[src/rtl/rps_round_ctrl.sv]
// Rock-paper-scissors round sequencer: READY -> PLAY -> SHOW -> score loop feeding the matrix display.
// Optional play-phase timeout is enabled by defining RPS_TIMEOUT_EN.
module rps_round_ctrl #(
    parameter int unsigned READY_CYCLES   = 50_000_000,
    parameter int unsigned SHOW_CYCLES    = 100_000_000,
    parameter int unsigned TIMEOUT_CYCLES = 250_000_000,
    parameter int unsigned WIN_SCORE      = 3
) (
    input  logic       clk,
    input  logic       rst,
    input  logic       start_key,
    input  logic [2:0] btn_left,
    input  logic [2:0] btn_right,
    output logic       ready_pulse,
    output logic       start_pulse,
    output logic [2:0] new_button_left,
    output logic [2:0] new_button_right,
    output logic [2:0] grade_left,
    output logic [2:0] grade_right,
    output logic       match_over,
    output logic       winner_left
);

    typedef enum logic [2:0] {
        StIdle,
        StReady,
        StPlay,
        StShow,
        StOver
    } state_e;

    localparam logic [2:0] Rock     = 3'b001;
    localparam logic [2:0] Scissors = 3'b010;
    localparam logic [2:0] Paper    = 3'b100;

    localparam logic [31:0] ReadyLast = 32'(READY_CYCLES - 1);
    localparam logic [31:0] ShowLast  = 32'(SHOW_CYCLES - 1);
    localparam logic [2:0]  WinGrade  = 3'(WIN_SCORE);

`ifdef RPS_TIMEOUT_EN
    localparam logic [31:0] TimeoutLast = 32'(TIMEOUT_CYCLES - 1);
`else
    logic unused_timeout_cfg;
    assign unused_timeout_cfg = ^32'(TIMEOUT_CYCLES);
`endif

    function automatic logic is_onehot3(input logic [2:0] v);
        return (v == Rock) || (v == Scissors) || (v == Paper);
    endfunction

    // A missing (000) opponent throw only occurs after a play timeout; the latched side wins.
    function automatic logic beats(input logic [2:0] a, input logic [2:0] b);
        return ((a == Rock) && (b == Scissors)) ||
               ((a == Scissors) && (b == Paper)) ||
               ((a == Paper) && (b == Rock)) ||
               ((a != 3'b000) && (b == 3'b000));
    endfunction

    state_e      state_q, state_d;
    logic [31:0] cnt_q, cnt_d;
    logic [2:0]  throw_l_q, throw_l_d;
    logic [2:0]  throw_r_q, throw_r_d;
    logic [2:0]  grade_l_q, grade_l_d;
    logic [2:0]  grade_r_q, grade_r_d;
    logic        winner_q, winner_d;
    logic        ready_pulse_q, ready_pulse_d;
    logic        start_pulse_q, start_pulse_d;
    logic        match_over_q, match_over_d;

    logic left_win, right_win;
    assign left_win  = beats(throw_l_q, throw_r_q);
    assign right_win = beats(throw_r_q, throw_l_q);

    always_comb begin
        state_d   = state_q;
        cnt_d     = cnt_q;
        throw_l_d = throw_l_q;
        throw_r_d = throw_r_q;
        grade_l_d = grade_l_q;
        grade_r_d = grade_r_q;
        winner_d  = winner_q;

        unique case (state_q)
            StIdle: begin
                if (start_key) begin
                    state_d   = StReady;
                    cnt_d     = '0;
                    grade_l_d = '0;
                    grade_r_d = '0;
                    throw_l_d = '0;
                    throw_r_d = '0;
                end
            end

            StReady: begin
                if (cnt_q == ReadyLast) begin
                    state_d = StPlay;
                    cnt_d   = '0;
                end else begin
                    cnt_d = cnt_q + 32'd1;
                end
            end

            StPlay: begin
                if ((throw_l_q == 3'b000) && is_onehot3(btn_left)) begin
                    throw_l_d = btn_left;
                end
                if ((throw_r_q == 3'b000) && is_onehot3(btn_right)) begin
                    throw_r_d = btn_right;
                end
                if ((throw_l_d != 3'b000) && (throw_r_d != 3'b000)) begin
                    state_d = StShow;
                    cnt_d   = '0;
`ifdef RPS_TIMEOUT_EN
                end else if (cnt_q == TimeoutLast) begin
                    cnt_d = '0;
                    if ((throw_l_d != 3'b000) || (throw_r_d != 3'b000)) begin
                        state_d = StShow;
                    end else begin
                        state_d = StReady;
                    end
                end else begin
                    cnt_d = cnt_q + 32'd1;
`endif
                end
            end

            StShow: begin
                if (cnt_q == ShowLast) begin
                    cnt_d   = '0;
                    state_d = StReady;
                    if (left_win && (grade_l_q < WinGrade)) begin
                        grade_l_d = grade_l_q + 3'd1;
                    end
                    if (right_win && (grade_r_q < WinGrade)) begin
                        grade_r_d = grade_r_q + 3'd1;
                    end
                    if (left_win && (grade_l_d == WinGrade)) begin
                        state_d  = StOver;
                        winner_d = 1'b1;
                    end else if (right_win && (grade_r_d == WinGrade)) begin
                        state_d  = StOver;
                        winner_d = 1'b0;
                    end else begin
                        throw_l_d = '0;
                        throw_r_d = '0;
                    end
                end else begin
                    cnt_d = cnt_q + 32'd1;
                end
            end

            StOver: begin
                if (start_key) begin
                    state_d   = StReady;
                    cnt_d     = '0;
                    grade_l_d = '0;
                    grade_r_d = '0;
                    throw_l_d = '0;
                    throw_r_d = '0;
                    winner_d  = 1'b0;
                end
            end

            default: begin
                state_d = StIdle;
            end
        endcase

        // Outputs are registered, so they are decoded from the next state.
        ready_pulse_d = (state_d == StReady) || (state_d == StPlay);
        start_pulse_d = (state_d == StPlay) || (state_d == StShow);
        match_over_d  = (state_d == StOver);
    end

    always_ff @(posedge clk) begin
        if (rst) begin
            state_q       <= StIdle;
            cnt_q         <= '0;
            throw_l_q     <= '0;
            throw_r_q     <= '0;
            grade_l_q     <= '0;
            grade_r_q     <= '0;
            winner_q      <= 1'b0;
            ready_pulse_q <= 1'b0;
            start_pulse_q <= 1'b0;
            match_over_q  <= 1'b0;
        end else begin
            state_q       <= state_d;
            cnt_q         <= cnt_d;
            throw_l_q     <= throw_l_d;
            throw_r_q     <= throw_r_d;
            grade_l_q     <= grade_l_d;
            grade_r_q     <= grade_r_d;
            winner_q      <= winner_d;
            ready_pulse_q <= ready_pulse_d;
            start_pulse_q <= start_pulse_d;
            match_over_q  <= match_over_d;
        end
    end

    assign ready_pulse      = ready_pulse_q;
    assign start_pulse      = start_pulse_q;
    assign new_button_left  = throw_l_q;
    assign new_button_right = throw_r_q;
    assign grade_left       = grade_l_q;
    assign grade_right      = grade_r_q;
    assign match_over       = match_over_q;
    assign winner_left      = winner_q;

endmodule

[config.mk]
export PLATFORM = ihp-sg13g2
export DESIGN_NAME = rps_round_ctrl
export DESIGN_NICKNAME = d
export VERILOG_FILES = /design/src/rtl/rps_round_ctrl.sv
export SDC_FILE = /design/constraint.sdc
export NUM_CORES = 1
export LEC_CHECK = 0
export ABC_AREA = 1
export BUFFER_PORTS_ARGS = -buffer_cell sg13g2_buf_2
export CAP_MARGIN = 20
export CORE_MARGIN = 20
export CORE_UTILIZATION = 50
export DETAILED_ROUTE_END_ITERATION = 8
export PLACE_DENSITY = 0.79
export SLEW_MARGIN = 20
export SYNTH_ARGS = -nofsm -noshare
export SYNTH_HDL_FRONTEND = slang
export SYNTH_SLANG_ARGS = --single-unit
[constraint.sdc]
create_clock -name clk -period 1.3 [get_ports clk]
set_input_delay 0.195 -clock clk [delete_from_list [all_inputs] [get_ports clk]]
set_output_delay 0.195 -clock clk [all_outputs]
set_load 0.005 [all_outputs]
[ihp-sg13g2_excerpts/config.mk]
# From ihp-sg13g2/config.mk (excerpt)
# The design's config.mk overrides what is set with ?=.
export DONT_USE_CELLS += \
sg13g2_lgcp_1 \
sg13g2_sighold \
sg13g2_slgcp_1 \
sg13g2_dfrbp_2
export IO_PLACER_V ?= Metal2
export IO_PLACER_H ?= Metal3
export CORE_MARGIN ?= 17.5
export PLACE_DENSITY ?= 0.65
export MIN_ROUTING_LAYER    ?= Metal2
export MAX_ROUTING_LAYER    ?= Metal5
[ihp-sg13g2_excerpts/tech.lef]
# From ihp-sg13g2/lef/sg13g2_tech.lef (excerpt)
LAYER Metal2
  TYPE ROUTING ;
  DIRECTION VERTICAL ;
  PITCH 0.48 ;
  WIDTH 0.20 ;
END Metal2
LAYER Metal3
  TYPE ROUTING ;
  DIRECTION HORIZONTAL ;
  PITCH 0.42 ;
  WIDTH 0.20 ;
END Metal3
LAYER Metal4
  TYPE ROUTING ;
  DIRECTION VERTICAL ;
  PITCH 0.48 ;
  WIDTH 0.20 ;
END Metal4
LAYER Metal5
  TYPE ROUTING ;
  DIRECTION HORIZONTAL ;
  PITCH 0.42 ;
  WIDTH 0.20 ;
END Metal5
# From ihp-sg13g2/lef/sg13g2_stdcell.lef (excerpt)
SITE CoreSite
  CLASS CORE ;
  SIZE 0.48 BY 3.78 ;
END CoreSite
[ihp-sg13g2_excerpts/setRC.tcl]
# From ihp-sg13g2/setRC.tcl (excerpt)
# Resistance in kohm and capacitance in pF, per um of wire. Final timing uses extracted values instead.
set_layer_rc -layer Metal2 -resistance 2.53519E-03 -capacitance 1.69121E-04
set_layer_rc -layer Metal3 -resistance 1.54329E-03 -capacitance 1.82832E-04
set_layer_rc -layer Metal4 -resistance 6.31424E-04 -capacitance 1.66454E-04
set_layer_rc -layer Metal5 -resistance 6.84051E-04 -capacitance 8.57431E-05
set_wire_rc -signal -resistance 2.07259E-03 -capacitance 1.73072E-04
set_wire_rc -clock -resistance 2.48603E-03 -capacitance 1.44812E-04
[ihp-sg13g2_excerpts/cells.lib]
/* Parts of the Liberty data used for synthesis and timing (excerpt, values as in the source).
   Cells: for some kinds of gate, the type with the most total area after synthesis (run 1). Some
   cells of the worst setup path after layout (run 1) are included. Some of that path's arcs have
   their delay table, with only the index points near the path's slews and loads. Everything else is
   left out. */
/* ihp-sg13g2/lib/sg13g2_stdcell_typ_1p20V_25C.lib */
library (sg13g2_stdcell_typ_1p20V_25C) {
  delay_model : table_lookup;
  capacitive_load_unit (1,pf);
  leakage_power_unit : "1pW";
  time_unit : "1ns";
  voltage_unit : "1V";
  input_threshold_pct_fall : 50;
  input_threshold_pct_rise : 50;
  nom_temperature : 25;
  nom_voltage : 1.2;
  output_threshold_pct_fall : 50;
  output_threshold_pct_rise : 50;
  slew_lower_threshold_pct_fall : 20;
  slew_lower_threshold_pct_rise : 20;
  slew_upper_threshold_pct_fall : 80;
  slew_upper_threshold_pct_rise : 80;
  operating_conditions (sg13g2_stdcell_typ_1p20V_25C) {
    process : 1;
    temperature : 25;
    voltage : 1.2;
  }
  lu_table_template (TIMING_DELAY_7x7ds1) {
    variable_1 : input_net_transition;
    variable_2 : total_output_net_capacitance;
  }
  cell (sg13g2_buf_4) {
    area : 14.5152;
    pin (X) {
      direction : "output";
      function : "A";
      max_capacitance : 1.2;
      timing () {
        related_pin : "A";
        timing_sense : positive_unate;
        timing_type : combinational;
        cell_fall (TIMING_DELAY_7x7ds1) {
          index_1 ("0.0186, 0.0966");
          index_2 ("0.001, 0.0936");
          values ( \
            "0.0624446, 0.126646", \
            "0.0998451, 0.165055" \
          );
        }
      }
    }
    pin (A) {
      direction : "input";
      capacitance : 0.00370215;
    }
  }
  cell (sg13g2_dfrbpq_1) {
    area : 48.9888;
    cell_leakage_power : 510.516;
    pin (Q) {
      direction : "output";
      function : "IQ";
      max_capacitance : 0.3;
    }
    pin (CLK) {
      direction : "input";
      capacitance : 0.00276968;
    }
    pin (D) {
      direction : "input";
      capacitance : 0.00141962;
    }
    pin (RESET_B) {
      direction : "input";
      capacitance : 0.00508666;
    }
    ff (IQ,IQN) {
      clear : "RESET_B'";
      clocked_on : "CLK";
      next_state : "D";
    }
  }
  cell (sg13g2_dfrbpq_2) {
    area : 50.8032;
    pin (Q) {
      direction : "output";
      function : "IQ";
      max_capacitance : 0.6;
      timing () {
        related_pin : "CLK";
        timing_sense : non_unate;
        timing_type : rising_edge;
        cell_rise (TIMING_DELAY_7x7ds1) {
          index_1 ("0.0186, 0.0966, 0.174");
          index_2 ("0.001, 0.0468, 0.078");
          values ( \
            "0.167479, 0.239245, 0.282804", \
            "0.205028, 0.276785, 0.320311", \
            "0.230715, 0.302456, 0.345941" \
          );
        }
      }
    }
    pin (CLK) {
      direction : "input";
      capacitance : 0.00277906;
    }
    pin (D) {
      direction : "input";
      capacitance : 0.00142328;
    }
    pin (RESET_B) {
      direction : "input";
      capacitance : 0.00513072;
    }
    ff (IQ,IQN) {
      clear : "RESET_B'";
      clocked_on : "CLK";
      next_state : "D";
    }
  }
  cell (sg13g2_inv_2) {
    area : 7.2576;
    pin (Y) {
      direction : "output";
      function : "!(A)";
      max_capacitance : 0.6;
      timing () {
        related_pin : "A";
        timing_sense : negative_unate;
        timing_type : combinational;
        cell_fall (TIMING_DELAY_7x7ds1) {
          index_1 ("0.0186, 0.0966, 0.174");
          index_2 ("0.001, 0.0468, 0.078");
          values ( \
            "0.0173028, 0.0716669, 0.106156", \
            "0.0342181, 0.117249, 0.15504", \
            "0.0429622, 0.15119, 0.195612" \
          );
        }
      }
    }
    pin (A) {
      direction : "input";
      capacitance : 0.00567488;
    }
  }
  cell (sg13g2_nand2_1) {
    area : 7.2576;
    cell_leakage_power : 81.2456;
    pin (Y) {
      direction : "output";
      function : "!(A*B)";
      max_capacitance : 0.3;
    }
    pin (A) {
      direction : "input";
      capacitance : 0.00288593;
    }
    pin (B) {
      direction : "input";
      capacitance : 0.00297812;
    }
  }
  cell (sg13g2_nand3_1) {
    area : 9.072;
    pin (Y) {
      direction : "output";
      function : "!(A*B*C)";
      max_capacitance : 0.3;
      timing () {
        related_pin : "A";
        timing_sense : negative_unate;
        timing_type : combinational;
        cell_fall (TIMING_DELAY_7x7ds1) {
          index_1 ("0.0186, 0.0966");
          index_2 ("0.001, 0.0234");
          values ( \
            "0.0439296, 0.180243", \
            "0.0694206, 0.217081" \
          );
        }
      }
    }
    pin (A) {
      direction : "input";
      capacitance : 0.00287977;
    }
    pin (B) {
      direction : "input";
      capacitance : 0.00300949;
    }
    pin (C) {
      direction : "input";
      capacitance : 0.00297917;
    }
  }
  cell (sg13g2_nor2_1) {
    area : 7.2576;
    cell_leakage_power : 82.9235;
    pin (Y) {
      direction : "output";
      function : "!(A+B)";
      max_capacitance : 0.3;
    }
    pin (A) {
      direction : "input";
      capacitance : 0.00304068;
    }
    pin (B) {
      direction : "input";
      capacitance : 0.00291906;
    }
  }
  cell (sg13g2_nor3_2) {
    area : 16.3296;
    pin (Y) {
      direction : "output";
      function : "!(A+B+C)";
      max_capacitance : 0.6;
      timing () {
        related_pin : "B";
        timing_sense : negative_unate;
        timing_type : combinational;
        cell_fall (TIMING_DELAY_7x7ds1) {
          index_1 ("0.0186, 0.0966");
          index_2 ("0.001, 0.0468, 0.078");
          values ( \
            "0.0259962, 0.0790378, 0.113762", \
            "0.0530125, 0.125909, 0.163097" \
          );
        }
      }
    }
    pin (A) {
      direction : "input";
      capacitance : 0.00575969;
    }
    pin (B) {
      direction : "input";
      capacitance : 0.0057518;
    }
    pin (C) {
      direction : "input";
      capacitance : 0.00557185;
    }
  }
}
# Use of the excerpt's cells after synthesis (run 1)
# synth_cells_by_type
lib_cell,count,area_um2
dfrbpq_1,49,2400.5
nor2_1,63,457.2
nand2_1,59,428.2
nand3_1,23,208.7
nor3_2,2,32.7
buf_4,2,29.0
other types (21),194,1676.4
all cells,392,5232.7

# Worst setup path after layout (run 1), arc by arc
# With extracted wires. A load is pins plus wire; the timer also models wire resistance, so a delay can differ from the table's value at that load.
# layout_path_start
path_kind,register to register
launch_clk_at_ns,0.2382
# layout_path_arcs
lib_cell,arc,edges,wire_delay_in_ns,input_transition_ns,fanout,load_cap_pF,arc_delay_ns,t_out_ns
dfrbpq_2,CLK to Q,rise to rise,0.0000,0.0489,2,0.0118,0.1989,0.4371
nand2_2,B to Y,rise to fall,0.0001,0.0378,2,0.0109,0.0616,0.4988
nor2b_2,A to Y,fall to rise,0.0002,0.0461,2,0.0108,0.0683,0.5673
nand2_2,A to Y,rise to fall,0.0001,0.0643,2,0.0109,0.0644,0.6318
nor2b_2,A to Y,fall to rise,0.0001,0.0502,2,0.0164,0.0868,0.7187
nand3_1,A to Y,rise to fall,0.0002,0.0863,1,0.0070,0.1054,0.8244
buf_4,A to X,fall to fall,0.0001,0.0882,3,0.0248,0.1123,0.9367
buf_1,A to X,fall to fall,0.0006,0.0346,2,0.0139,0.0912,1.0285
buf_1,A to X,fall to fall,0.0003,0.0516,1,0.0085,0.0852,1.1140
nor3_2,B to Y,fall to rise,0.0001,0.0360,2,0.0106,0.1134,1.2276
nand2_2,B to Y,rise to fall,0.0001,0.1004,2,0.0102,0.0808,1.3085
nor2_2,B to Y,fall to rise,0.0001,0.0502,1,0.0075,0.0609,1.3694
inv_2,A to Y,rise to fall,0.0001,0.0525,2,0.0176,0.0488,1.4183
nor2_2,A to Y,fall to rise,0.0002,0.0379,3,0.0142,0.0855,1.5041
buf_1,A to X,rise to rise,0.0002,0.0746,1,0.0066,0.0900,1.5943
inv_2,A to Y,rise to fall,0.0001,0.0375,2,0.0099,0.0333,1.6276
nor2_2,A to Y,fall to rise,0.0001,0.0236,2,0.0077,0.0610,1.6887
buf_1,A to X,rise to rise,0.0001,0.0498,1,0.0093,0.0872,1.7760
nor3_2,B to Y,rise to fall,0.0002,0.0470,1,0.0033,0.0388,1.8150
# layout_path_end
arrival_ns,1.8151
required_time_ns,1.4280
slack_ns,-0.3871

==> impl_metrics.xml, run 1 <==
<?xml version="1.0" encoding="UTF-8"?>
<metrics>
  <group name="worst_setup_path">
    <metric name="critPathKind" unit="">reg -&gt; reg</metric>
    <metric name="ff2ff_setup_slack" unit="ns">-0.39</metric>
    <metric name="timing.critical_path.fanout_max" unit="">3</metric>
    <metric name="crit_start" unit="">cnt_q[0]$_SDFFE_PP0P_</metric>
    <metric name="critPathSlowestCell" unit="">sg13g2_dfrbpq_2</metric>
    <metric name="setup.worst_path.start_class" unit="">register</metric>
    <metric name="critical_path.cell_chain" unit="">nand2_2 &gt; nor2b_2 &gt; nand2_2 &gt; nor2b_2 &gt; nand3_1 &gt; buf_4 &gt; buf_1 &gt; buf_1 &gt; nor3_2 &gt; nand2_2 &gt; nor2_2 &gt; inv_2 &gt; nor2_2 &gt; buf_1 &gt; inv_2 &gt; nor2_2 &gt; buf_1 &gt; nor3_2</metric>
    <metric name="cpLargestDelayFamily" unit="">simple AND/OR/NAND/NOR gates</metric>
    <metric name="critical_path_arrival" unit="ns">1.82</metric>
    <metric name="critical_path_buf_inv_count" unit="">7</metric>
    <metric name="cp.required" unit="ns">1.43</metric>
    <metric name="cp_common_cell" unit="">sg13g2_buf_1</metric>
    <metric name="stage_delay_of_the_slowest_cell_on_the_critical_path" unit="ns">0.20</metric>
    <metric name="end_kind" unit="">register</metric>
    <metric name="r2r_start" unit="">cnt_q[0]$_SDFFE_PP0P_</metric>
  </group>
  <group name="detailed_routing">
    <metric name="detail_route.wirelength" unit="mm">14.8</metric>
    <metric name="remaining_drc_errors" unit="">0</metric>
    <metric name="detail_route.iter0.violations" unit="">526</metric>
    <metric name="num_vias" unit="">3871</metric>
    <metric name="avgRoutedWirePerCell" unit="um">22.8</metric>
    <metric name="route.detailed.vias_per_inst" unit="">5.96</metric>
    <metric name="firstDrtPassIters" unit="">5</metric>
    <metric name="route.antenna.remaining_nets" unit="">0</metric>
  </group>
  <group name="grt">
    <metric name="remaining_global_route_overflow" unit="">0</metric>
    <metric name="initial_antenna_violation_count" unit="">0</metric>
    <metric name="maximum_number_of_pins_on_one_net_before_global_route_repair" unit="">9</metric>
    <metric name="grt_first_pass_wirelength" unit="mm">19.6</metric>
    <metric name="grt_pass1_vias" unit="">3254</metric>
    <metric name="globalRouteTotalUtil" unit="">0.0854</metric>
  </group>
  <group name="sta">
    <metric name="period_minus_slack" unit="ns">1.69</metric>
    <metric name="setup_viol_count_final" unit="">47</metric>
    <metric name="hold_violations" unit="">0</metric>
    <metric name="maxClockFrequency" unit="GHz">0.593</metric>
    <metric name="tightest_slew" unit="ns">0.274</metric>
    <metric name="fin_crit_sh" unit="">1.30</metric>
    <metric name="drv_slew" unit="">0</metric>
    <metric name="fin_worst_skew" unit="ns">0.00879</metric>
    <metric name="grt_setup_unrepaired" unit="">yes</metric>
    <metric name="max_slew_margin" unit="">0.891</metric>
    <metric name="holdWs" unit="ns">0.183</metric>
    <metric name="postLayoutSetupSlackWorst" unit="ns">-0.387</metric>
    <metric name="max_fanout_violation_count" unit="">0</metric>
  </group>
  <group name="placement">
    <metric name="count_of_input_and_output_buffers" unit="">24</metric>
    <metric name="dp.final_hpwl" unit="mm">8.74</metric>
    <metric name="gp_routability_congestion" unit="">0.460</metric>
    <metric name="preCtsSetupSlack" unit="ns">-0.205</metric>
  </group>
  <group name="synth">
    <metric name="yosys_top_cell_area_share" unit="">0.459</metric>
    <metric name="synth-seq-cells" unit="">49</metric>
    <metric name="syn_area" unit="mm^2">0.00523</metric>
    <metric name="yosys-top-cells-area" unit="">sg13g2_dfrbpq_1 (46%), sg13g2_nor2_1 (8.7%), sg13g2_nand2_1 (8.2%)</metric>
    <metric name="synth_cells" unit="">392</metric>
    <metric name="yosys.area.top_type" unit="">sg13g2_dfrbpq_1</metric>
    <metric name="yosysUniqueCellTypes" unit="">27</metric>
    <metric name="synth_seq_area_share" unit="">0.459</metric>
    <metric name="ys_top_cells_by_count" unit="">sg13g2_nor2_1 (63), sg13g2_nand2_1 (59), sg13g2_inv_1 (57), sg13g2_dfrbpq_1 (49), sg13g2_nor3_1 (27)</metric>
    <metric name="yosys_warnings" unit="">1</metric>
    <metric name="synth_most_common_cell" unit="">sg13g2_nor2_1</metric>
    <metric name="synthFlopType" unit="">sg13g2_dfrbpq_1</metric>
    <metric name="syn-mean-instance-area" unit="um^2">13.3</metric>
  </group>
  <group name="floorplan">
    <metric name="die-width" unit="um">142</metric>
    <metric name="die_height" unit="um">142</metric>
    <metric name="start_util" unit="">0.523</metric>
    <metric name="core_area" unit="mm^2">0.0100</metric>
    <metric name="ioPinCount" unit="">25</metric>
    <metric name="tap_cells" unit="">0</metric>
    <metric name="die_outline_area" unit="mm^2">0.0202</metric>
    <metric name="fp_rows" unit="">26</metric>
  </group>
  <group name="clock_tree">
    <metric name="cts.path.max_buffers" unit="">2</metric>
    <metric name="clock_tree.htree_level_count" unit="">3</metric>
    <metric name="worst_skew_pair.late_latency" unit="ns">0.24</metric>
    <metric name="cts_tree" unit="">done</metric>
    <metric name="clock_tree.root_cell" unit="">sg13g2_buf_4</metric>
    <metric name="numCtsBuffers" unit="">9</metric>
    <metric name="cts.sinks" unit="">49</metric>
    <metric name="clk_pin_slew" unit="ns">0.05</metric>
  </group>
  <group name="hold_path">
    <metric name="min_from" unit="">rst</metric>
    <metric name="hold_path.class" unit="">in -&gt; reg</metric>
  </group>
  <group name="layout">
    <metric name="drive_above_1_share" unit="">0.291</metric>
    <metric name="antenna-diode-count" unit="">0</metric>
    <metric name="layout.nets" unit="">653</metric>
    <metric name="syn_to_final_growth" unit="%">50.9</metric>
  </group>
  <group name="pwr">
    <metric name="power_switching_share" unit="">0.181</metric>
    <metric name="internal-power" unit="mW">2.46</metric>
    <metric name="p_leak" unit="nW">189</metric>
    <metric name="power.switching" unit="mW">0.542</metric>
    <metric name="power.combinational.fraction" unit="">0.106</metric>
    <metric name="power.share.clock" unit="">0.211</metric>
    <metric name="pwr-share-seq" unit="">0.683</metric>
    <metric name="peakVddDrop" unit="mV">5.89</metric>
    <metric name="power.density_cell_area" unit="mW/mm^2">380</metric>
  </group>
  <group name="flow_run">
    <metric name="max_capacitance_violation_count" unit="">0</metric>
  </group>
  <group name="run_status">
    <metric name="run_status" unit="">finished, violations left</metric>
    <metric name="failed_checks" unit="">setup timing</metric>
  </group>
</metrics>
-- path summary, 6_finish.rpt --
kind / to / cells after the start
min: cnt_q[2]$_SDFFE_PP0P_ / 2
max: cnt_q[12]$_SDFFE_PP0P_ / 18
max reg2reg: cnt_q[12]$_SDFFE_PP0P_ / 18
min reg2reg: grade_left[2]$_SDFFE_PP0P_ / 2
-- metal layers --
layer,wire length (um),track usage
Metal5,61,0
Metal4,2180,0.00281
Metal3,5280,0.116
Metal2,7250,0.239
-- worst reg2reg max path, delay by kind of cell (launching register included) --
kind	cells	stage delay, ns
buf+inv	7	0.55
flops	1	0.20
simple gates	11	0.83
-- placed cells by master (no fill, tap or decap), drive strengths merged --
cell type,instances
nor2b,14
a22oi,2
a21oi,25
buf,206
and2,2
a221oi,1
o21ai,20
and3,3
nor2,67
a21o,1
nand3b,4
nand2b,8
nor3,29
nor4,6
nand4,11
nand2,65
dfrbpq,49
tiehi,49
inv,64
nand3,23
-- cell type report --
type | instances | area [um^2]
multi-input combinational | 281 | 2890
sequential | 49 | 2410
fill | 393 | 2100
timing repair buffer | 197 | 1730
tie | 49 | 356
inverter | 57 | 337
clock buffer | 9 | 131
clock inverter | 7 | 38.1
-- cells by family after synthesis --
logic type / Yosys count / synth area share
other cells: 1 / 0.00139
flops: 49 / 0.459
simple gates: 232 / 0.385
compound gates: 49 / 0.0874
buf+inv: 61 / 0.0680
-- power groups by stage --
stage	combinational [mW]	sequential [mW]	clock, mW
floorplan	0.113	2.08	0
detailed placement	0.192	2.08	0
global placement	0.185	2.07	0
global route	0.339	2.04	0.701
finish	0.318	2.05	0.633
CTS	0.252	2.04	0.643
-- repair_timing --
action,in CTS,in global routing
hold buffers,0,0
pin swaps,26,35
resized for setup,55,64
setup endpoints to repair,46,47
setup buffers,29,28
-- state kept, by name, summed over array words and instances (netlist names) --
name / flops
new_button_right: 3
grade_right: 3
grade_left: 3
cnt_q: 32
winner_left: 1
match_over: 1
state_q: 2
ready_pulse: 1
new_button_left: 3
-- per-stage QoR --
step | utilization | area, um^2 | TNS (ns) | power [mW] | instances
floorplan | - | 5650 | -0.840 | 2.19 | 440
global placement | 0.676 | 6760 | -4.47 | 2.26 | 585
detailed placement | 0.676 | 6760 | -6.46 | 2.27 | 585
CTS | 0.745 | 7450 | -5.84 | 2.94 | 625
global route | 0.790 | 7900 | -18.70 | 3.08 | 649
finish | 0.790 | 7900 | -14.09 | 3.00 | 649
No activity file was read; power rests on OpenSTA's default activity.
==> run 2: changes to the inputs <==
Settings changed: PLACE_DENSITY 0.79 to 0.73.
==> run 2 against run 1 <==
The run still ends with setup timing unresolved. Fmax grew 3.1%. Critical path type unchanged. Critical path depth shrank 5. First-iteration DRC count shrank 48%. Highest routed layer unchanged.
==> impl_metrics.xml, run 2 (synthesized netlist as in run 1, its figures left out) <==
<?xml version="1.0" encoding="UTF-8"?>
<metrics>
  <group name="detailed_routing">
    <metric name="num_vias" unit="">3445</metric>
    <metric name="metal3_length" unit="mm">4.88</metric>
    <metric name="top_layer_used" unit="">Metal5</metric>
    <metric name="route.antenna.remaining_nets" unit="">0</metric>
    <metric name="avgRoutedWirePerCell" unit="um">19.3</metric>
    <metric name="detail_route.iter0.violations" unit="">271</metric>
    <metric name="detailroute.wirelength.metal4" unit="um">983</metric>
    <metric name="route.detailed.vias_per_inst" unit="">5.32</metric>
    <metric name="detail_route.wirelength" unit="mm">12.5</metric>
    <metric name="route.layer.metal2.wl" unit="mm">6.57</metric>
    <metric name="firstDrtPassIters" unit="">4</metric>
    <metric name="remaining_drc_errors" unit="">0</metric>
  </group>
  <group name="placement">
    <metric name="count_of_input_and_output_buffers" unit="">24</metric>
    <metric name="dp.final_hpwl" unit="mm">8.72</metric>
    <metric name="dp_cells" unit="">584</metric>
    <metric name="gp_routability_congestion" unit="">0.453</metric>
  </group>
  <group name="worst_setup_path">
    <metric name="critical_path.reg2reg.endpoint" unit="">cnt_q[25]$_SDFFE_PP0P_</metric>
    <metric name="cp.required" unit="ns">1.42</metric>
    <metric name="rr_worst_depth" unit="">13</metric>
    <metric name="end_kind" unit="">register</metric>
    <metric name="ff2ff_setup_slack" unit="ns">-0.34</metric>
    <metric name="setup.worst_path.start_class" unit="">register</metric>
    <metric name="timing.critical_path.fanout_max" unit="">4</metric>
    <metric name="crit_start" unit="">new_button_right[0]$_SDFFE_PP0P_</metric>
    <metric name="critical_path_arrival" unit="ns">1.76</metric>
    <metric name="r2r_start" unit="">new_button_right[0]$_SDFFE_PP0P_</metric>
    <metric name="critPathKind" unit="">reg -&gt; reg</metric>
  </group>
  <group name="layout">
    <metric name="antenna-diode-count" unit="">0</metric>
    <metric name="flip_flop_count_of_the_largest_register_all_copies_and_words_added" unit="">32</metric>
    <metric name="final_common_cell" unit="">sg13g2_buf_1</metric>
    <metric name="registers.top_by_ff_count" unit="">cnt_q</metric>
    <metric name="layout.nets" unit="">652</metric>
    <metric name="syn_to_final_growth" unit="%">50.6</metric>
    <metric name="drive_above_1_share" unit="">0.282</metric>
    <metric name="layout.cells.non_filler" unit="">648</metric>
    <metric name="layout.cells.most_common_list" unit="">sg13g2_buf_1 (141), sg13g2_inv_1 (57), sg13g2_tiehi (49)</metric>
  </group>
  <group name="clock_tree">
    <metric name="clock_tree.htree_level_count" unit="">3</metric>
    <metric name="clock_tree.root_cell" unit="">sg13g2_buf_4</metric>
    <metric name="numCtsBuffers" unit="">9</metric>
    <metric name="worst_skew_pair.late_latency" unit="ns">0.23</metric>
    <metric name="clk_pin_slew" unit="ns">0.05</metric>
    <metric name="cts_tree" unit="">done</metric>
    <metric name="post_cts_hold_buffer_count" unit="">0</metric>
    <metric name="cts.sinks" unit="">49</metric>
    <metric name="cts.path.max_buffers" unit="">2</metric>
  </group>
  <group name="grt">
    <metric name="maximum_number_of_pins_on_one_net_before_global_route_repair" unit="">9</metric>
    <metric name="grt_pass1_vias" unit="">3203</metric>
    <metric name="remaining_global_route_overflow" unit="">0</metric>
    <metric name="globalRouteTotalUtil" unit="">0.0800</metric>
    <metric name="grt_first_pass_wirelength" unit="mm">18.6</metric>
    <metric name="initial_antenna_violation_count" unit="">0</metric>
  </group>
  <group name="flow_run">
    <metric name="max_capacitance_violation_count" unit="">0</metric>
  </group>
  <group name="pwr">
    <metric name="p_leak" unit="nW">179</metric>
    <metric name="peakVddDrop" unit="mV">5.65</metric>
    <metric name="power.density_cell_area" unit="mW/mm^2">376</metric>
  </group>
  <group name="floorplan">
    <metric name="tap_cells" unit="">0</metric>
    <metric name="ioPinCount" unit="">25</metric>
    <metric name="die_outline_area" unit="mm^2">0.0202</metric>
    <metric name="fp_rows" unit="">26</metric>
    <metric name="die-width" unit="um">142</metric>
    <metric name="start_util" unit="">0.523</metric>
    <metric name="core_area" unit="mm^2">0.0100</metric>
    <metric name="die_height" unit="um">142</metric>
  </group>
  <group name="hold_path">
    <metric name="min_from" unit="">rst</metric>
    <metric name="min_to" unit="">state_q[0]$_SDFF_PP0_</metric>
    <metric name="hold_path.class" unit="">in -&gt; reg</metric>
    <metric name="min_path_cells" unit="">2</metric>
  </group>
  <group name="sta">
    <metric name="max_slew_margin" unit="">0.906</metric>
    <metric name="grt_setup_unrepaired" unit="">yes</metric>
    <metric name="hold_violations" unit="">0</metric>
    <metric name="holdWs" unit="ns">0.179</metric>
    <metric name="setup_viol_count_final" unit="">47</metric>
    <metric name="fin_crit_sh" unit="">1.26</metric>
    <metric name="maxClockFrequency" unit="GHz">0.611</metric>
    <metric name="postLayoutSetupSlackWorst" unit="ns">-0.337</metric>
    <metric name="tightest_slew" unit="ns">0.236</metric>
    <metric name="period_minus_slack" unit="ns">1.64</metric>
    <metric name="fin_tns_setup" unit="ns">-12.18</metric>
    <metric name="drv_slew" unit="">0</metric>
    <metric name="fin_worst_skew" unit="ns">0.00753</metric>
    <metric name="max_fanout_violation_count" unit="">0</metric>
  </group>
  <group name="run_status">
    <metric name="run_status" unit="">finished, violations left</metric>
    <metric name="failed_checks" unit="">setup timing</metric>
  </group>
</metrics>
-- run 2: changes by cell type in the layout (fill, tap and decap cells not counted), moves of 2 or more --
cell,delta
sg13g2_a21oi_1,-2
sg13g2_inv_1,+6
sg13g2_inv_2,-7
sg13g2_buf_2,+3
sg13g2_nor2_1,+3
sg13g2_buf_1,-3
sg13g2_a21oi_2,+2
sg13g2_nor2_2,-3
sg13g2_buf_4,-2
-- run 2: final cells by class --
type | count | area [um^2]
clock buffers | 9 | 131
clock inverters | 7 | 38.1
fillers | 445 | 2120
inverters | 57 | 330
multi-input cells | 281 | 2880
flip-flops and latches | 49 | 2410
tie cells | 49 | 356
repair buffers | 196 | 1730
-- run 2: critical path: stages, from the launching register on --
cell and delay [ns]:
sg13g2_dfrbpq_2 0.20, sg13g2_nor3_2 0.15, sg13g2_nand4_1 0.18, sg13g2_nand2_1 0.10, sg13g2_nor2_1 0.07, sg13g2_nand2_2 0.04
sg13g2_nand3_1 0.12, sg13g2_nand2_2 0.06, sg13g2_nand2_2 0.10, sg13g2_buf_8 0.11, sg13g2_o21ai_1 0.15, sg13g2_buf_2 0.15
sg13g2_nand2b_1 0.08, sg13g2_nor2_1 0.03
-- run 2: worst max-delay path by stage --
stage	to
floorplan	cnt_q[31]$_SDFFE_PP0P_
global placement	cnt_q[28]$_SDFFE_PP0P_
detailed placement	cnt_q[28]$_SDFFE_PP0P_
CTS	cnt_q[28]$_SDFFE_PP0P_
global route	cnt_q[25]$_SDFFE_PP0P_
finish	cnt_q[25]$_SDFFE_PP0P_
-- run 2: power by group --
| group | switching (mW) | total, mW | internal, mW |
|---|---|---|---|
| registers | 0.00313 | 2.05 | 2.04 |
| clock network | 0.357 | 0.629 | 0.272 |
| logic | 0.160 | 0.287 | 0.126 |
| total | 0.520 | 2.96 | 2.44 |
-- run 2: what timing repair did --
action | 4_1_cts | 5_1_grt
pin swaps | 22 | 34
resized for setup | 44 | 69
setup buffers | 30 | 33
endpoints found under the setup margin | 46 | 47
-- run 2: through the flow --
stage	utilization	area [um^2]	worst slack (ns)	total power [mW]
2_1_floorplan	-	5650	-0.0835	2.19
3_3_place_gp	0.676	6760	-0.194	2.26
3_5_place_dp	0.676	6760	-0.239	2.26
4_1_cts	0.737	7370	-0.224	2.93
5_1_grt	0.788	7880	-0.470	3.06
6_report	0.788	7880	-0.337	2.96
-- run 2: per-layer routing --
| metal | global-route usage | up-vias |
|---|---|---|
| Metal5 | 0 | - |
| Metal4 | 0.00117 | 6 |
| Metal2 | 0.208 | 1507 |
| Metal3 | 0.121 | 155 |
| Metal1 | - | 1777 |
==> run 3: changes to the inputs <==
Settings changed: CORE_MARGIN 20 to not set.
Clock period 1.3 ns to 1.5 ns, I/O delays scaled along.
==> run 3 against run 2 <==
The run still ends with setup timing unresolved. Core utilization decreased by 9.1 points. Cell area decreased by 12%. Worst hold slack improved by 0.014 ns. Combinational power decreased by 37%. Clock power decreased by 14%. Critical path type unchanged. Largest cell class unchanged. Highest routed layer is now Metal4.
==> impl_metrics.xml, run 3 (synthesized netlist as in run 1, its figures left out) <==
<?xml version="1.0" encoding="UTF-8"?>
<metrics>
  <group name="run_status">
    <metric name="run_status" unit="">finished, violations left</metric>
    <metric name="failed_checks" unit="">setup timing</metric>
  </group>
  <group name="placement">
    <metric name="gp_routability_congestion" unit="">0.498</metric>
    <metric name="placement.cell_area" unit="mm^2">0.00618</metric>
    <metric name="count_of_input_and_output_buffers" unit="">24</metric>
    <metric name="dp.final_hpwl" unit="mm">7.77</metric>
  </group>
  <group name="floorplan">
    <metric name="core_area" unit="mm^2">0.0100</metric>
    <metric name="die_outline_area" unit="mm^2">0.0189</metric>
    <metric name="fp_rows" unit="">26</metric>
    <metric name="ioPinCount" unit="">25</metric>
    <metric name="start_util" unit="">0.523</metric>
    <metric name="tap_cells" unit="">0</metric>
    <metric name="die-width" unit="um">137</metric>
    <metric name="die_height" unit="um">137</metric>
  </group>
  <group name="worst_setup_path">
    <metric name="critPathKind" unit="">reg -&gt; reg</metric>
    <metric name="rr_worst_depth" unit="">16</metric>
    <metric name="end_kind" unit="">register</metric>
    <metric name="critical_path.cell_chain" unit="">nand2_2 &gt; nor2b_2 &gt; nand2_2 &gt; nor2b_2 &gt; nand3_1 &gt; buf_4 &gt; nor2_2 &gt; nand3_1 &gt; nor2b_2 &gt; nand2_2 &gt; nor3_2 &gt; buf_1 &gt; inv_2 &gt; buf_1 &gt; nand3b_1 &gt; a21oi_2</metric>
    <metric name="stage_delay_of_the_slowest_cell_on_the_critical_path" unit="ns">0.20</metric>
    <metric name="cpLargestDelayFamily" unit="">simple AND/OR/NAND/NOR gates</metric>
    <metric name="cp.required" unit="ns">1.63</metric>
    <metric name="critical_path_buf_inv_count" unit="">4</metric>
    <metric name="setup.worst_path.start_class" unit="">register</metric>
    <metric name="critPathSlowestCell" unit="">sg13g2_dfrbpq_2</metric>
    <metric name="timing.critical_path.depth" unit="">16</metric>
    <metric name="critical_path_arrival" unit="ns">1.73</metric>
    <metric name="timing.critical_path.fanout_max" unit="">5</metric>
  </group>
  <group name="detailed_routing">
    <metric name="remaining_drc_errors" unit="">0</metric>
    <metric name="route.detailed.vias_per_inst" unit="">5.41</metric>
    <metric name="num_vias" unit="">3081</metric>
    <metric name="avgRoutedWirePerCell" unit="um">18.7</metric>
    <metric name="firstDrtPassIters" unit="">5</metric>
    <metric name="detail_route.wirelength" unit="mm">10.7</metric>
    <metric name="route.antenna.remaining_nets" unit="">0</metric>
    <metric name="detail_route.iter0.violations" unit="">183</metric>
  </group>
  <group name="grt">
    <metric name="initial_antenna_violation_count" unit="">0</metric>
    <metric name="globalRouteTotalUtil" unit="">0.0766</metric>
    <metric name="grt_first_pass_wirelength" unit="mm">16.8</metric>
    <metric name="remaining_global_route_overflow" unit="">0</metric>
    <metric name="maximum_number_of_pins_on_one_net_before_global_route_repair" unit="">9</metric>
    <metric name="grt_pass1_vias" unit="">2915</metric>
  </group>
  <group name="clock_tree">
    <metric name="post_cts_hold_buffer_count" unit="">0</metric>
    <metric name="clock_tree.htree_level_count" unit="">3</metric>
    <metric name="cts_tree" unit="">done</metric>
    <metric name="numCtsBuffers" unit="">9</metric>
    <metric name="cts.sinks" unit="">49</metric>
    <metric name="clock_tree.root_cell" unit="">sg13g2_buf_4</metric>
    <metric name="cts.path.max_buffers" unit="">2</metric>
    <metric name="clk_pin_slew" unit="ns">0.05</metric>
    <metric name="worst_skew_pair.late_latency" unit="ns">0.24</metric>
  </group>
  <group name="sta">
    <metric name="setup_viol_count_final" unit="">24</metric>
    <metric name="hold_violations" unit="">0</metric>
    <metric name="max_slew_margin" unit="">0.888</metric>
    <metric name="postLayoutSetupSlackWorst" unit="ns">-0.100</metric>
    <metric name="fin_tns_setup" unit="ns">-1.04</metric>
    <metric name="drv_slew" unit="">0</metric>
    <metric name="grt_setup_unrepaired" unit="">yes</metric>
    <metric name="fin_worst_skew" unit="ns">0.00778</metric>
    <metric name="maxClockFrequency" unit="GHz">0.625</metric>
    <metric name="fin_crit_sh" unit="">1.07</metric>
    <metric name="tightest_slew" unit="ns">0.282</metric>
    <metric name="max_fanout_violation_count" unit="">0</metric>
    <metric name="period_minus_slack" unit="ns">1.60</metric>
  </group>
  <group name="pwr">
    <metric name="internal-power" unit="mW">2.07</metric>
    <metric name="pwr-share-seq" unit="">0.710</metric>
    <metric name="total_power" unit="mW">2.50</metric>
    <metric name="peakVddDrop" unit="mV">3.77</metric>
    <metric name="power.share.clock" unit="">0.217</metric>
    <metric name="p_leak" unit="nW">217</metric>
    <metric name="power.switching" unit="mW">0.425</metric>
    <metric name="power.combinational.fraction" unit="">0.073</metric>
    <metric name="power.density_cell_area" unit="mW/mm^2">358</metric>
    <metric name="power_switching_share" unit="">0.170</metric>
  </group>
  <group name="layout">
    <metric name="syn_to_final_growth" unit="%">33.2</metric>
    <metric name="drive_above_1_share" unit="">0.233</metric>
    <metric name="layout.cells.most_common_list" unit="">sg13g2_buf_1 (77), sg13g2_inv_1 (57), sg13g2_nand2_1 (49), sg13g2_tiehi (49), sg13g2_nor2_1 (47)</metric>
    <metric name="layout.nets" unit="">574</metric>
    <metric name="antenna-diode-count" unit="">0</metric>
    <metric name="fillCellCount" unit="">517</metric>
    <metric name="final_common_cell" unit="">sg13g2_buf_1</metric>
    <metric name="flip_flop_count_of_the_largest_register_all_copies_and_words_added" unit="">32</metric>
    <metric name="registers.top_by_ff_count" unit="">cnt_q</metric>
    <metric name="final_area" unit="mm^2">0.00697</metric>
  </group>
  <group name="flow_run">
    <metric name="max_capacitance_violation_count" unit="">0</metric>
  </group>
  <group name="hold_path">
    <metric name="min_path_cells" unit="">2</metric>
    <metric name="hold_path.class" unit="">in -&gt; reg</metric>
  </group>
</metrics>
-- run 3: cell count changes in the layout (fill, tap and decap cells not counted), moves of 8 or more --
cell            before  now
sg13g2_buf_1       141   77
sg13g2_a21oi_2      13    5
sg13g2_buf_8        11    3
sg13g2_a21oi_1      12   20
sg13g2_nand2_2      30   16
sg13g2_nand2_1      35   49
-- run 3: final timing paths --
kind / start / end / slack [ns]
max reg2reg: cnt_q[0]$_SDFFE_PP0P_ / cnt_q[29]$_SDFFE_PP0P_ / -0.10
max: cnt_q[0]$_SDFFE_PP0P_ / cnt_q[29]$_SDFFE_PP0P_ / -0.10
min reg2reg: grade_left[2]$_SDFFE_PP0P_ / grade_left[2]$_SDFFE_PP0P_ / 0.29
min: rst / cnt_q[10]$_SDFFE_PP0P_ / 0.19
-- run 3: metrics by stage --
stage                     setup slack (ns)  std cells   util  hold WS [ns]
after CTS                          -0.0503        550  0.656         0.183
after floorplan                      0.101        440      -         0.265
final                               -0.100        570  0.697         0.193
after global placement             -0.0242        515  0.618         0.276
after detailed placement           -0.0541        515  0.618         0.277
after global routing                -0.193        570  0.697         0.188
-- run 3: per-layer routing --
metal	wire, um	global-route usage	vias up
Metal5	0	0	-
Metal4	560	0.00392	0
Metal3	4540	0.118	99
Metal2	5580	0.194	1355
Metal1	-	-	1627
-- run 3: power by group through the flow --
stage / clock, mW / sequential [mW] / combinational [mW]
finish: 0.541 / 1.77 / 0.182
global route: 0.613 / 1.77 / 0.202
CTS: 0.556 / 1.77 / 0.149
detailed placement: 0 / 1.80 / 0.143
global placement: 0 / 1.80 / 0.141
floorplan: 0 / 1.80 / 0.0910
-- run 3: worst reg2reg max path: stages (launching register included) --
cell	delay [ns]
sg13g2_dfrbpq_2	0.20
sg13g2_nand2_2	0.07
sg13g2_nor2b_2	0.07
sg13g2_nand2_2	0.06
sg13g2_nor2b_2	0.05
sg13g2_nand3_1	0.09
sg13g2_buf_4	0.11
sg13g2_nor2_2	0.08
sg13g2_nand3_1	0.15
sg13g2_nor2b_2	0.10
sg13g2_nand2_2	0.08
sg13g2_nor3_2	0.11
sg13g2_buf_1	0.10
sg13g2_inv_2	0.03
sg13g2_buf_1	0.07
sg13g2_nand3b_1	0.06
sg13g2_a21oi_2	0.06
-- run 3: timing repair --
| item | 4_1_cts | 5_1_grt |
|---|---|---|
| setup buffers | 20 | 20 |
| setup endpoints to repair | 29 | 45 |
| pin swaps | 8 | 16 |
| resized for setup | 13 | 64 |
-- run 3: layout make-up --
class,instances,area (um^2),share of cell area
flip-flops and latches,49,2410,0.346
clock buffers,9,131,0.0187
inverters,57,323,0.0463
repair buffers,118,991,0.142
tie cells,49,356,0.0510
multi-input cells,281,2720,0.390
clock inverters,7,38.1,0.00547
